<file path="src/rtl/hamming_encode_arbiter_pkg.sv">
// Shared constants and word types for the round-robin Hamming(11,7) encoder.
package hamming_encode_arbiter_pkg;
    localparam int DATA_W = 7;
    localparam int CODE_W = 11;

    typedef logic [DATA_W-1:0] data_t;
    typedef logic [CODE_W-1:0] code_t;
endpackage

</file>
<file path="src/rtl/hamming_encode_arbiter_encoder.sv">
// Combinational Hamming(11,7) encoder: data bits at 8,6,5,4,2,1,0, parity at 10,9,7,3.
module hamming_encoder
    import hamming_encode_arbiter_pkg::*;
(
    input  data_t data_i,
    output code_t code_o
);
    always_comb begin
        code_o     = '0;
        code_o[0]  = data_i[0];
        code_o[1]  = data_i[1];
        code_o[2]  = data_i[2];
        code_o[4]  = data_i[3];
        code_o[5]  = data_i[4];
        code_o[6]  = data_i[5];
        code_o[8]  = data_i[6];
        code_o[10] = data_i[6] ^ data_i[5] ^ data_i[3] ^ data_i[2] ^ data_i[0];
        code_o[9]  = data_i[6] ^ data_i[4] ^ data_i[3] ^ data_i[1] ^ data_i[0];
        code_o[7]  = data_i[5] ^ data_i[4] ^ data_i[3];
        code_o[3]  = data_i[2] ^ data_i[1] ^ data_i[0];
    end
endmodule

</file>
<file path="src/rtl/hamming_encode_arbiter.sv">
// Round-robin arbiter sharing one Hamming encoder among NUM_REQ requesters,
// with a single registered output slot that refills in the same cycle it drains.
module hamming_encode_arbiter
    import hamming_encode_arbiter_pkg::*;
#(
    parameter int NUM_REQ = 16,
    parameter int ID_W    = 4
) (
    input  logic                      clk,
    input  logic                      rst,
    input  logic [NUM_REQ-1:0]        req_valid,
    input  logic [NUM_REQ*DATA_W-1:0] req_data,
    output logic [NUM_REQ-1:0]        req_ready,
    output logic                      out_valid,
    input  logic                      out_ready,
    output logic [CODE_W-1:0]         out_code,
    output logic [ID_W-1:0]           out_id,
    output logic [15:0]               word_count
);
    logic [NUM_REQ-1:0][DATA_W-1:0] words;
    logic [ID_W-1:0]                ptr_q, ptr_d;
    logic                           valid_q, valid_d;
    code_t                          code_q, code_d;
    logic [ID_W-1:0]                id_q, id_d;
    logic [15:0]                    count_q, count_d;

    logic            free, gnt, gnt_hit;
    logic [ID_W-1:0] gnt_idx;
    data_t           gnt_word;
    code_t           gnt_code;

    assign words = req_data;

    // Walk from the far end back toward ptr so the last hit is the first
    // valid requester at or after ptr (with wrap).
    always_comb begin
        gnt_hit = 1'b0;
        gnt_idx = '0;
        for (int k = NUM_REQ - 1; k >= 0; k--) begin
            if (req_valid[ID_W'((int'(ptr_q) + k) % NUM_REQ)]) begin
                gnt_hit = 1'b1;
                gnt_idx = ID_W'((int'(ptr_q) + k) % NUM_REQ);
            end
        end
    end

    assign free     = !rst && (!valid_q || out_ready);
    assign gnt      = free && gnt_hit;
    assign gnt_word = words[gnt_idx];

    always_comb begin
        req_ready = '0;
        if (gnt) req_ready[gnt_idx] = 1'b1;
    end

    hamming_encoder u_enc (
        .data_i (gnt_word),
        .code_o (gnt_code)
    );

    always_comb begin
        ptr_d   = ptr_q;
        valid_d = valid_q;
        code_d  = code_q;
        id_d    = id_q;
        count_d = count_q;
        if (valid_q && out_ready && count_q != 16'hFFFF) count_d = count_q + 16'd1;
        if (gnt) begin
            valid_d = 1'b1;
            code_d  = gnt_code;
            id_d    = gnt_idx;
            ptr_d   = (gnt_idx == ID_W'(NUM_REQ - 1)) ? '0 : gnt_idx + 1'b1;
        end else if (out_ready) begin
            valid_d = 1'b0;
        end
    end

    always_ff @(posedge clk) begin
        if (rst) begin
            ptr_q   <= '0;
            valid_q <= 1'b0;
            code_q  <= '0;
            id_q    <= '0;
            count_q <= '0;
        end else begin
            ptr_q   <= ptr_d;
            valid_q <= valid_d;
            code_q  <= code_d;
            id_q    <= id_d;
            count_q <= count_d;
        end
    end

    assign out_valid  = valid_q;
    assign out_code   = code_q;
    assign out_id     = id_q;
    assign word_count = count_q;
endmodule

</file>
<file path="config.mk">
export PLATFORM = ihp-sg13g2
export DESIGN_NAME = hamming_encode_arbiter
export DESIGN_NICKNAME = d
export VERILOG_FILES = /design/src/rtl/hamming_encode_arbiter_pkg.sv /design/src/rtl/hamming_encode_arbiter_encoder.sv /design/src/rtl/hamming_encode_arbiter.sv
export SDC_FILE = /design/constraint.sdc
export NUM_CORES = 1
export LEC_CHECK = 0
export BUFFER_PORTS_ARGS = -buffer_cell sg13g2_buf_2
export CORE_MARGIN = 35
export CORE_UTILIZATION = 57
export CTS_CLUSTER_SIZE = 8
export DETAILED_ROUTE_END_ITERATION = 16
export MAX_ROUTING_LAYER = Metal4
export PLACE_DENSITY_LB_ADDON = 0.3
export SYNTH_ARGS = -nofsm -noshare
export SYNTH_HDL_FRONTEND = slang
export SYNTH_SLANG_ARGS = --single-unit
</file>
<file path="constraint.sdc">
create_clock -name clk -period 4.1 [get_ports clk]
set_clock_uncertainty 0.15 [all_clocks]
set_input_delay 0.82 -clock clk [delete_from_list [all_inputs] [get_ports clk]]
set_output_delay 0.82 -clock clk [all_outputs]
set_load 0.01 [all_outputs]
</file>
==> results.md, run 1 <==
* CTS clk-pin slew, worst paths at 0.04 ns
* Combinational share of power at 83.1%
* Rel. slew slack at 87.5%
* CTS H-tree lvls at 3
* PD cells at 381 nW/um^2
* First-pass GRT wire length at 47,300 um
* Top Ports at 179
* Largest net degree at the start of global routing at 9
* Post-Route WL at 32,600 um
* Capturing point of the worst reg2reg path: out_code[9]
* P&R area growth vs syn at 17.1%
* Tapcell Cnt at 0
* Number of global-route vias before repair at 6,376
* Dpl ws at 0.0539 ns
* WL Metal3 at 16,400 um
* Post-Syn Area at 10,500 sq um
* Design Area, Final at 12,400 sq um
* Site Rows at 35
* Vias per cell at 6.86
* Layout net count at 1,078
* Top routing layer used: Metal4
* HP Start: out_id[2]
* Reg2Reg Setup Slack at 0.26 ns
* Maximum fanout along the worst path at 8
* Maximum vdd ir drop at 0.00494 V
* Worst-skew pair later-pin latency at 0.22 ns
* Initial Util at 58.7%
* # fillers at 911
* HPWL after DPL at 27,900 um
* DRC at 0
* GRT Overall Usage at 13.5%
* Maxcap violations at 0
* RD Place Congestion at 0.849
* Final Slew Violations at 0
* FF-to-FF Start: ptr_q[0]
* WL Metal2 at 14,100 um
* Switch share at 43.4%
* Hold Path Depth at 2
* Metal4 WL at 2140 um
* Power, Total at 4700 uW
* Clock Power Share at 3.5%
* Critical path type: input port to primary output
* DR iter-0 viols at 585
* Worst hold path class: flip-flop to flip-flop
* Fin worst setup slack at 0.115 ns
* Hold slack at 0.141 ns
* Worst endpoint required time at 3.13 ns
* Final Critical Period at 3.99 ns
* CTS Hold Bufs at 0
* R2R depth at 20
* Hold Path End: out_id[2]
* Flop pwr share at 13.4%
* Register area share after synthesis at 16.7%
* Layout cell share with drive strength beyond 1 at 23.5%
* Diode count at 0
* Syn Inst Count at 705
* Root buffer cell: buf_4
* Clk sink count at 36
* Worst Setup End Kind: primary output
* Switching power of the nets at 2040 uW
* Setup crit start kind: input port
* Endpoints failing setup at 0
* Post-route ant nets at 0
* Core area at 18,000 sq um
* Synthesized flop and latch total at 36
* Synthesized area per cell at 15.0 sq um
* Pre-antenna DRT Iters at 8
* Fmax at 251 MHz
* Max-fanout violation count at 0
* Worst slew pin tran at 0.313 ns
* Yosys cell types at 38
* Period utilization at 97.2%
* Num CTS Buffers at 9
* Endpoints failing hold at 0
* P_leak at 0.422 uW
* Arrival @ worst endpoint at 3.02 ns
* Synth warn at 1
* Vias post-DR at 6,509
* DIE AREA at 42,500 sq um
* TritonCTS clock tree: built
* Clock Path Buffers at 2
* Drt wl/cell at 34.4 um
* Placed inst area at 12,100 sq um
* Cell Int Power at 2660 uW
* Port bufs at 178
* Grt total ovfl at 0
* Die width at 206 um
* Status: completed
* Initial antenna violation count at 0
* Die height at 206 um
## power groups by stage
stage	logic [uW]	clock network, uW	registers (uW)
5_1_grt	4140	188	634
2_1_floorplan	3180	0	631
6_report	3910	167	629
3_3_place_gp	3680	0	635
3_5_place_dp	3780	0	635
4_1_cts	3790	172	629
## stage by stage
step | setup TNS [ns] | util [%] | instances
floorplan | 0 | - | 740
global placement | 0 | 67.3 | 928
detailed placement | 0 | 67.3 | 928
CTS | 0 | 68.2 | 941
global route | -0.00114 | 68.8 | 949
finish | 0 | 68.8 | 949
## worst max path at each step
stage	slack [ns]	cells after the start	start	to
2_1_floorplan	0.38	18	req_valid[0]	req_ready[3]
3_3_place_gp	0.17	19	req_valid[11]	out_code[10]
3_5_place_dp	0.05	19	req_valid[1]	out_code[9]
4_1_cts	0.07	14	ptr_q[1]	req_ready[14]
5_1_grt	-0.001	15	ptr_q[1]	req_ready[11]
6_report	0.11	15	req_valid[5]	req_ready[9]
## cell families (layout without fill, tap and decap cells)
logic type / Yosys count / count (layout) / synth area share [%]
AOI/OAI and AO/OA: 141 / 141 / 14.1
other: 1 / 36 / 0.0688
buffers and inverters: 113 / 322 / 11.6
xor gates and xnor gates: 36 / 36 / 4.95
muxes: 108 / 108 / 29.6
DFF: 36 / 36 / 16.7
and+or+nand+nor: 270 / 270 / 23.0
## critical path: stages
cell,delay (ns)
buf_2,0.07
buf_1,0.13
mux4_1,0.23
mux2_1,0.17
mux2_1,0.19
buf_1,0.15
a21oi_1,0.10
a21oi_1,0.07
nor3_1,0.10
nand3b_1,0.22
a21oi_2,0.20
nand3_1,0.16
buf_1,0.18
nor2_1,0.10
buf_2,0.11
## final cells by class
type / instances / area [sq um] / area share, %
multi-input combinational: 555 / 7560 / 61.2
timing repair buffer: 283 / 2470 / 20.0
sequential: 36 / 1760 / 14.3
tie: 36 / 261 / 2.11
inverter: 26 / 147 / 1.19
clock buffer: 9 / 131 / 1.06
clock inverter: 4 / 21.8 / 0.176
## Yosys cell counts
cell      number  area share (%)
and2_1        21             1.8
tiehi          1           0.069
buf_1         29             2.0
a21oi_2        2            0.28
or2_1         12             1.0
nor2_1        55             3.8
buf_8         10             2.2
xor2_1        13             1.8
nor4_1         3            0.31
or4_1          2            0.28
o21ai_1       44             3.8
nor2_2         1            0.10
inv_1         25             1.3
xnor2_1       23             3.2
nor3_2         1            0.15
a21oi_1       43             3.7
or3_1          4            0.48
buf_2         29             2.5
nor3_1        18             1.5
dfrbpq_1      36              17
a221oi_1      20             2.8
and4_1         3            0.41
nand4_1       10             1.0
nand3_1       26             2.2
and3_1         7            0.84
buf_16         3             1.3
nand3b_1       4            0.48
a21o_1        17             2.0
nand2b_1      44             3.8
nand2_1       37             2.5
nor4_2         2            0.41
buf_4         16             2.2
mux2_1        50             8.6
inv_4          1            0.10
a22oi_1       15             1.5
nand2_2        2            0.21
nor2b_1       18             1.5
mux4_1        58              21
## layout by cell type (no fill, tap or decap), types with 15 or more instances in the layout
master	netlist	layout
buf_1	29	79
nor2_1	55	54
nand2_1	37	37
nand2b_1	44	44
tiehi	1	36
a21oi_1	43	43
inv_1	25	29
xnor2_1	23	23
nor2b_1	18	18
a22oi_1	15	15
nor3_1	18	18
a21o_1	17	17
o21ai_1	44	44
nand3_1	26	26
mux2_1	50	50
mux4_1	58	58
buf_2	29	198
and2_1	21	21
a221oi_1	20	20
dfrbpq_1	36	36
## registers in the layout (all words and copies together), names as in the netlist
| name | flops |
|---|---|
| out_code | 11 |
| ptr_q | 4 |
| word_count | 16 |
| out_valid | 1 |
| out_id | 4 |
## layer usage
layer   vias to the layer above  global-route usage, %
Metal1                     3082                      -
Metal2                     3022                   21.9
Metal3                      405                   17.5
Metal4                        0                  0.103
Metal5                        -                      -
## timing repair
action / in CTS / in global routing
resized for setup: 0 / 5
setup buffers: 0 / 8
setup endpoints to repair: 0 / 18
No activity file was read; power rests on OpenSTA's default activity.
==> inputs of run 2 (changes only) <==
CORE_UTILIZATION = 56   (was 57)
SYNTH_HIERARCHICAL = 1   (was not set)
==> results.md, run 2 <==
* Worst path slowest cell: a221oi_1
* Pre-antenna DRT Iters at 4
* Die width at 202 um
* Post-route ant nets at 0
* Yosys cell types at 43
* Commonest non-fill, non-tap cell in the layout: buf_2
* Final Util at 66.1%
* Layout net count at 961
* TritonCTS clock tree: built
* Worst-skew pair later-pin latency at 0.22 ns
* Die height at 202 um
* Placed insts at 817
* Finished Layout Cells at 832
* Synthesized area per cell at 15.8 sq um
* Register area share after synthesis at 18.0%
* Max-fanout violation count at 0
* Tapcell Cnt at 0
* Top cell by count, worst path: a221oi_1
* Synthesized flop and latch total at 36
* Maximum fanout along the worst path at 8
* Largest net degree at the start of global routing at 9
* RSZ-0062 raised after global routing: false
* DRC at 0
* Fmax at 252 MHz
* Rel. slew slack at 86.6%
* Number of global-route vias before repair at 5,493
* Root buffer cell: buf_4
* Port bufs at 178
* Most frequent cell after synthesis: mux4_1
* Worst hold path class: flip-flop to flip-flop
* Post-synth top area share at 21.0%
* Post-Syn Area at 9790 sq um
* Syn Inst Count at 621
* Crit-path cells: buf_2 > mux2_1 > mux2_1 > a221oi_1 > a21o_1 > a221oi_1 > o21ai_1 > o21ai_1 > a221oi_1 > nor2_2 > buf_1 > nor3_1 > buf_2
* Diode count at 0
* Site Rows at 34
* Initial Util at 57.7%
* Grt total ovfl at 0
* GRT Overall Usage at 11.8%
* Number of flip-flops in the largest register at 16
* Clock Path Buffers at 2
* Arrival @ worst endpoint at 3.00 ns
* CP bufs+invs at 3
* WL Metal3 at 11,200 um
* HPWL after DPL at 24,400 um
* DR iter-0 viols at 482
* First-pass GRT wire length at 40,100 um
* # fillers at 862
* Endpoints failing setup at 0
* Worst slew pin tran at 0.336 ns
* Synth warn at 4
* WL Metal2 at 15,000 um
* Final Slew Violations at 0
* Drt wl/cell at 33.8 um
* Worst Setup End Kind: primary output
* Core area at 17,000 sq um
* Clk sink count at 36
* Critical path's top delay family: compound AO/OA/AOI/OAI gates
* Post-Route WL at 28,100 um
* Vias post-DR at 5,662
* Num CTS Buffers at 9
* CTS clk-pin slew, worst paths at 0.04 ns
* CP max stage delay at 0.30 ns
* Metal4 WL at 1840 um
* Top Ports at 179
* P&R area growth vs syn at 14.5%
* Status: completed
* Vias per cell at 6.81
* Top FF cell, synth: dfrbpq_1
* Most frequent cells in the layout: buf_2 (187), mux4_1 (54), mux2_1 (49), nor2_1 (48), nand2_1 (46)
* CTS H-tree lvls at 3
* Endpoints failing hold at 0
* Setup TNS at 0 ns
* Final Critical Period at 3.97 ns
* Critical path type: input port to primary output
* Layout cell share with drive strength beyond 1 at 26.4%
* Maxcap violations at 0
* RD Place Congestion at 0.719
* Area leader, netlist: mux4_1
* Setup crit start kind: input port
* Top cells by count, synth: mux4_1 (54), mux2_1 (49), nor2_1 (48)
* Initial antenna violation count at 0
* Synth area leaders: mux4_1 (21%), dfrbpq_1 (18%), mux2_1 (9.1%)
* Period utilization at 96.9%
* DIE AREA at 40,900 sq um
* Worst endpoint required time at 3.13 ns
[run 2: changes by cell type in the layout (fill, tap and decap cells not counted), moves of 7 or more]
cell      change
nand2_1       +9
buf_1        -34
a22oi_1       -9
nand2b_1     -16
xnor2_1       +7
buf_2        -11
inv_1         -9
a21oi_1      -12
[run 2: cell type report]
cell class / count / area (sq um) / area share, %
tie: 36 / 261 / 2.33
clock inverter: 4 / 21.8 / 0.194
timing repair buffer: 234 / 2050 / 18.3
inverter: 20 / 120 / 1.07
sequential: 36 / 1760 / 15.7
multi-input combinational: 493 / 6860 / 61.2
clock buffer: 9 / 131 / 1.17
[run 2: per-layer routing]
layer,GRT usage [%],part of all wire (%),vias up
Metal1,-,-,2703
Metal2,22.7,54,2651
Metal3,12.3,40,308
Metal4,0.439,6.5,0
Metal5,-,0,-
[run 2: kinds of logic after synthesis]
kind of cell | share of synthesized area (%)
buffers and inverters | 11.9
flip-flops | 18.0
AO/OA/AOI/OAI | 11.1
XOR/XNOR | 5.63
multiplexers | 30.7
AND/OR/NAND/NOR | 22.5
other | 0.0741
[run 2: final timing paths]
kind                            slack (ns)  depth (start not counted)      endpoint    startpoint
worst max-delay path                  0.13                         13  req_ready[5]  req_valid[9]
worst min-delay path                  0.15                          2   out_code[6]   out_code[6]
worst max register to register        0.22                         20   out_code[9]      ptr_q[1]
worst min register to register        0.15                          2   out_code[6]   out_code[6]
[run 2: worst min-delay path: stages, from the launching register on]
cell and delay [ns]:
dfrbpq_1 0.18, nand2b_1 0.04, o21ai_1 0.05
[run 2: repair_timing]
| action | 4_1_cts | 5_1_grt |
|---|---|---|
| hold buffers | 0 | 0 |
| setup buffers | 0 | 2 |
| setup endpoints to repair | 0 | 11 |
| resized for setup | 0 | 4 |
[run 2: stage by stage]
stage	setup slack (ns)	area, sq um	hold WS (ns)
6_report	0.125	11200	0.151
5_1_grt	0.0139	11200	0.172
4_1_cts	0.188	11200	0.152
3_5_place_dp	0.0739	11000	0.139
3_3_place_gp	0.277	11000	0.136
2_1_floorplan	0.571	10000	0.151
Power of run 2 is left out: the tool's default activity adds up to more than one toggle a clock period on the data nets, which glitch-free logic cannot reach.
==> inputs of run 3 (changes only) <==
ABC_CLOCK_PERIOD_IN_PS = 4100   (was not set)
CELL_PAD_IN_SITES_DETAIL_PLACEMENT = 1   (was not set)
CELL_PAD_IN_SITES_GLOBAL_PLACEMENT = 2   (was not set)
CORE_UTILIZATION = 35   (was 56)
CTS_BUF_LIST = sg13g2_buf_4   (was not set)
==> results.md, run 3 (same netlist as run 2, synthesis figures left out) <==
* RD Place Congestion at 0.664
* Worst hold path class: flip-flop to flip-flop
* Crit-path cells: buf_2 > mux2_1 > mux2_1 > a221oi_1 > a21oi_1 > a21o_1 > a221oi_1 > o21ai_1 > o21ai_1 > nand2_2 > buf_1 > nand2b_1 > nor3_1 > buf_2
* Maxcap violations at 0
* Drt wl/cell at 39.1 um
* Placed inst area at 11,200 sq um
* Arrival @ worst endpoint at 2.91 ns
* Setup crit start kind: input port
* CTS H-tree lvls at 3
* Rel. slew slack at 83.2%
* GRT Overall Usage at 10.2%
* TritonCTS clock tree: built
* Status: completed
* Worst endpoint required time at 3.13 ns
* HPWL after DPL at 28,900 um
* Final Util at 41.7%
* Metal2 Use GR at 19.7%
* Metal4 GRT Util at 0%
* Grt total ovfl at 0
* Post-Route WL at 32,900 um
* Tapcell Cnt at 0
* Root buffer cell: buf_4
* RSZ-0062 raised after global routing: false
* Initial Util at 36.1%
* Multi-input gate area at 6860 sq um
* Global-route Metal3 utilization at 10.7%
* Layout net count at 972
* Site Rows at 43
* Worst Setup End Kind: primary output
* Commonest non-fill, non-tap cell in the layout: buf_2
* Number of flip-flops in the largest register at 16
* Layout cell share with drive strength beyond 1 at 26.7%
* Vias post-DR at 5,634
* Fmax at 258 MHz
* Die height at 237 um
* P&R area growth vs syn at 15.7%
* Vias per cell at 6.68
* Final Critical Period at 3.88 ns
* Maximum fanout along the worst path at 8
* Core area at 27,200 sq um
* CP max stage delay at 0.25 ns
* Critical path type: input port to primary output
* Top Ports at 179
* Period utilization at 94.6%
* Post-route ant nets at 0
* Max-fanout violation count at 0
* Worst-skew pair later-pin latency at 0.23 ns
* Endpoints failing hold at 0
* Final Slew Violations at 0
* Port bufs at 178
* CTS clk-pin slew, worst paths at 0.04 ns
* First-pass GRT wire length at 46,100 um
* Top Usage Layer GRT: Metal2
* Endpoints failing setup at 0
* Clock Path Buffers at 2
* Reg2Reg Setup Slack at 0.38 ns
* Pre-antenna DRT Iters at 4
* Setup TNS at 0 ns
* Most frequent cells in the layout: buf_2 (187), mux4_1 (54), buf_1 (53), mux2_1 (49), nor2_1 (48)
* DIE AREA at 56,300 sq um
* Largest net degree at the start of global routing at 9
* Initial antenna violation count at 0
* Worst path slowest cell: a221oi_1
* Worst slew pin tran at 0.420 ns
* Num CTS Buffers at 9
* Sequential cell area at 1770 sq um
* # fillers at 1,989
* DRC at 0
* DR iter-0 viols at 310
* Design Area, Final at 11,300 sq um
* Diode count at 0
* Number of global-route vias before repair at 5,859
* Hold slack at 0.154 ns
* CTS Hold Bufs at 0
* Clk sink count at 36
* Die width at 237 um
==> run 3: cell count changes in the layout (fill, tap and decap cells not counted), moves of 2 or more <==
cell      before  now
buf_1         45   53
a21oi_2        2    0
dfrbpq_2       0    2
buf_8          0    2
dfrbpq_1      36   34
a21oi_1       31   33
==> run 3: critical path: cells and delay by family <==
family,cells,cell delay [ns]
multiplexers,2,0.26
AND/OR/NAND/NOR,3,0.42
AO/OA/AOI/OAI,6,1.01
buffers and inverters,3,0.39
==> run 3: cell type report <==
class	count	share of cell area [%]
Multi-Input combinational cell	493	60.5
Inverter	20	1.06
Tie cell	36	2.31
Sequential cell	36	15.6
Clock inverter	4	0.192
Clock buffer	9	1.15
Timing Repair Buffer	245	19.2
==> run 3: worst paths after layout <==
path,start,to,cells after the start
setup / recovery,req_valid[9],req_ready[5],14
hold / removal,out_code[2],out_code[2],2
setup reg to reg,ptr_q[0],out_code[9],18
hold reg to reg,out_code[2],out_code[2],2
==> run 3: stage by stage <==
step                cells  setup slack (ns)
floorplan             656             0.571
global placement      828             0.202
detailed placement    828            0.0991
CTS                   841            0.0676
global route          843            0.0104
finish                843             0.221
==> run 3: repair_timing <==
action	in CTS	in global routing
gates resized for setup	0	5
endpoints found under the setup margin	0	14
setup buffers	0	2
==> run 3: routing by layer <==
layer	wire, um	vias to the layer above
Metal4	758	0
Metal5	0	-
Metal3	12900	131
Metal1	-	2728
Metal2	19200	2775
Power of run 3 is left out for the same reason.
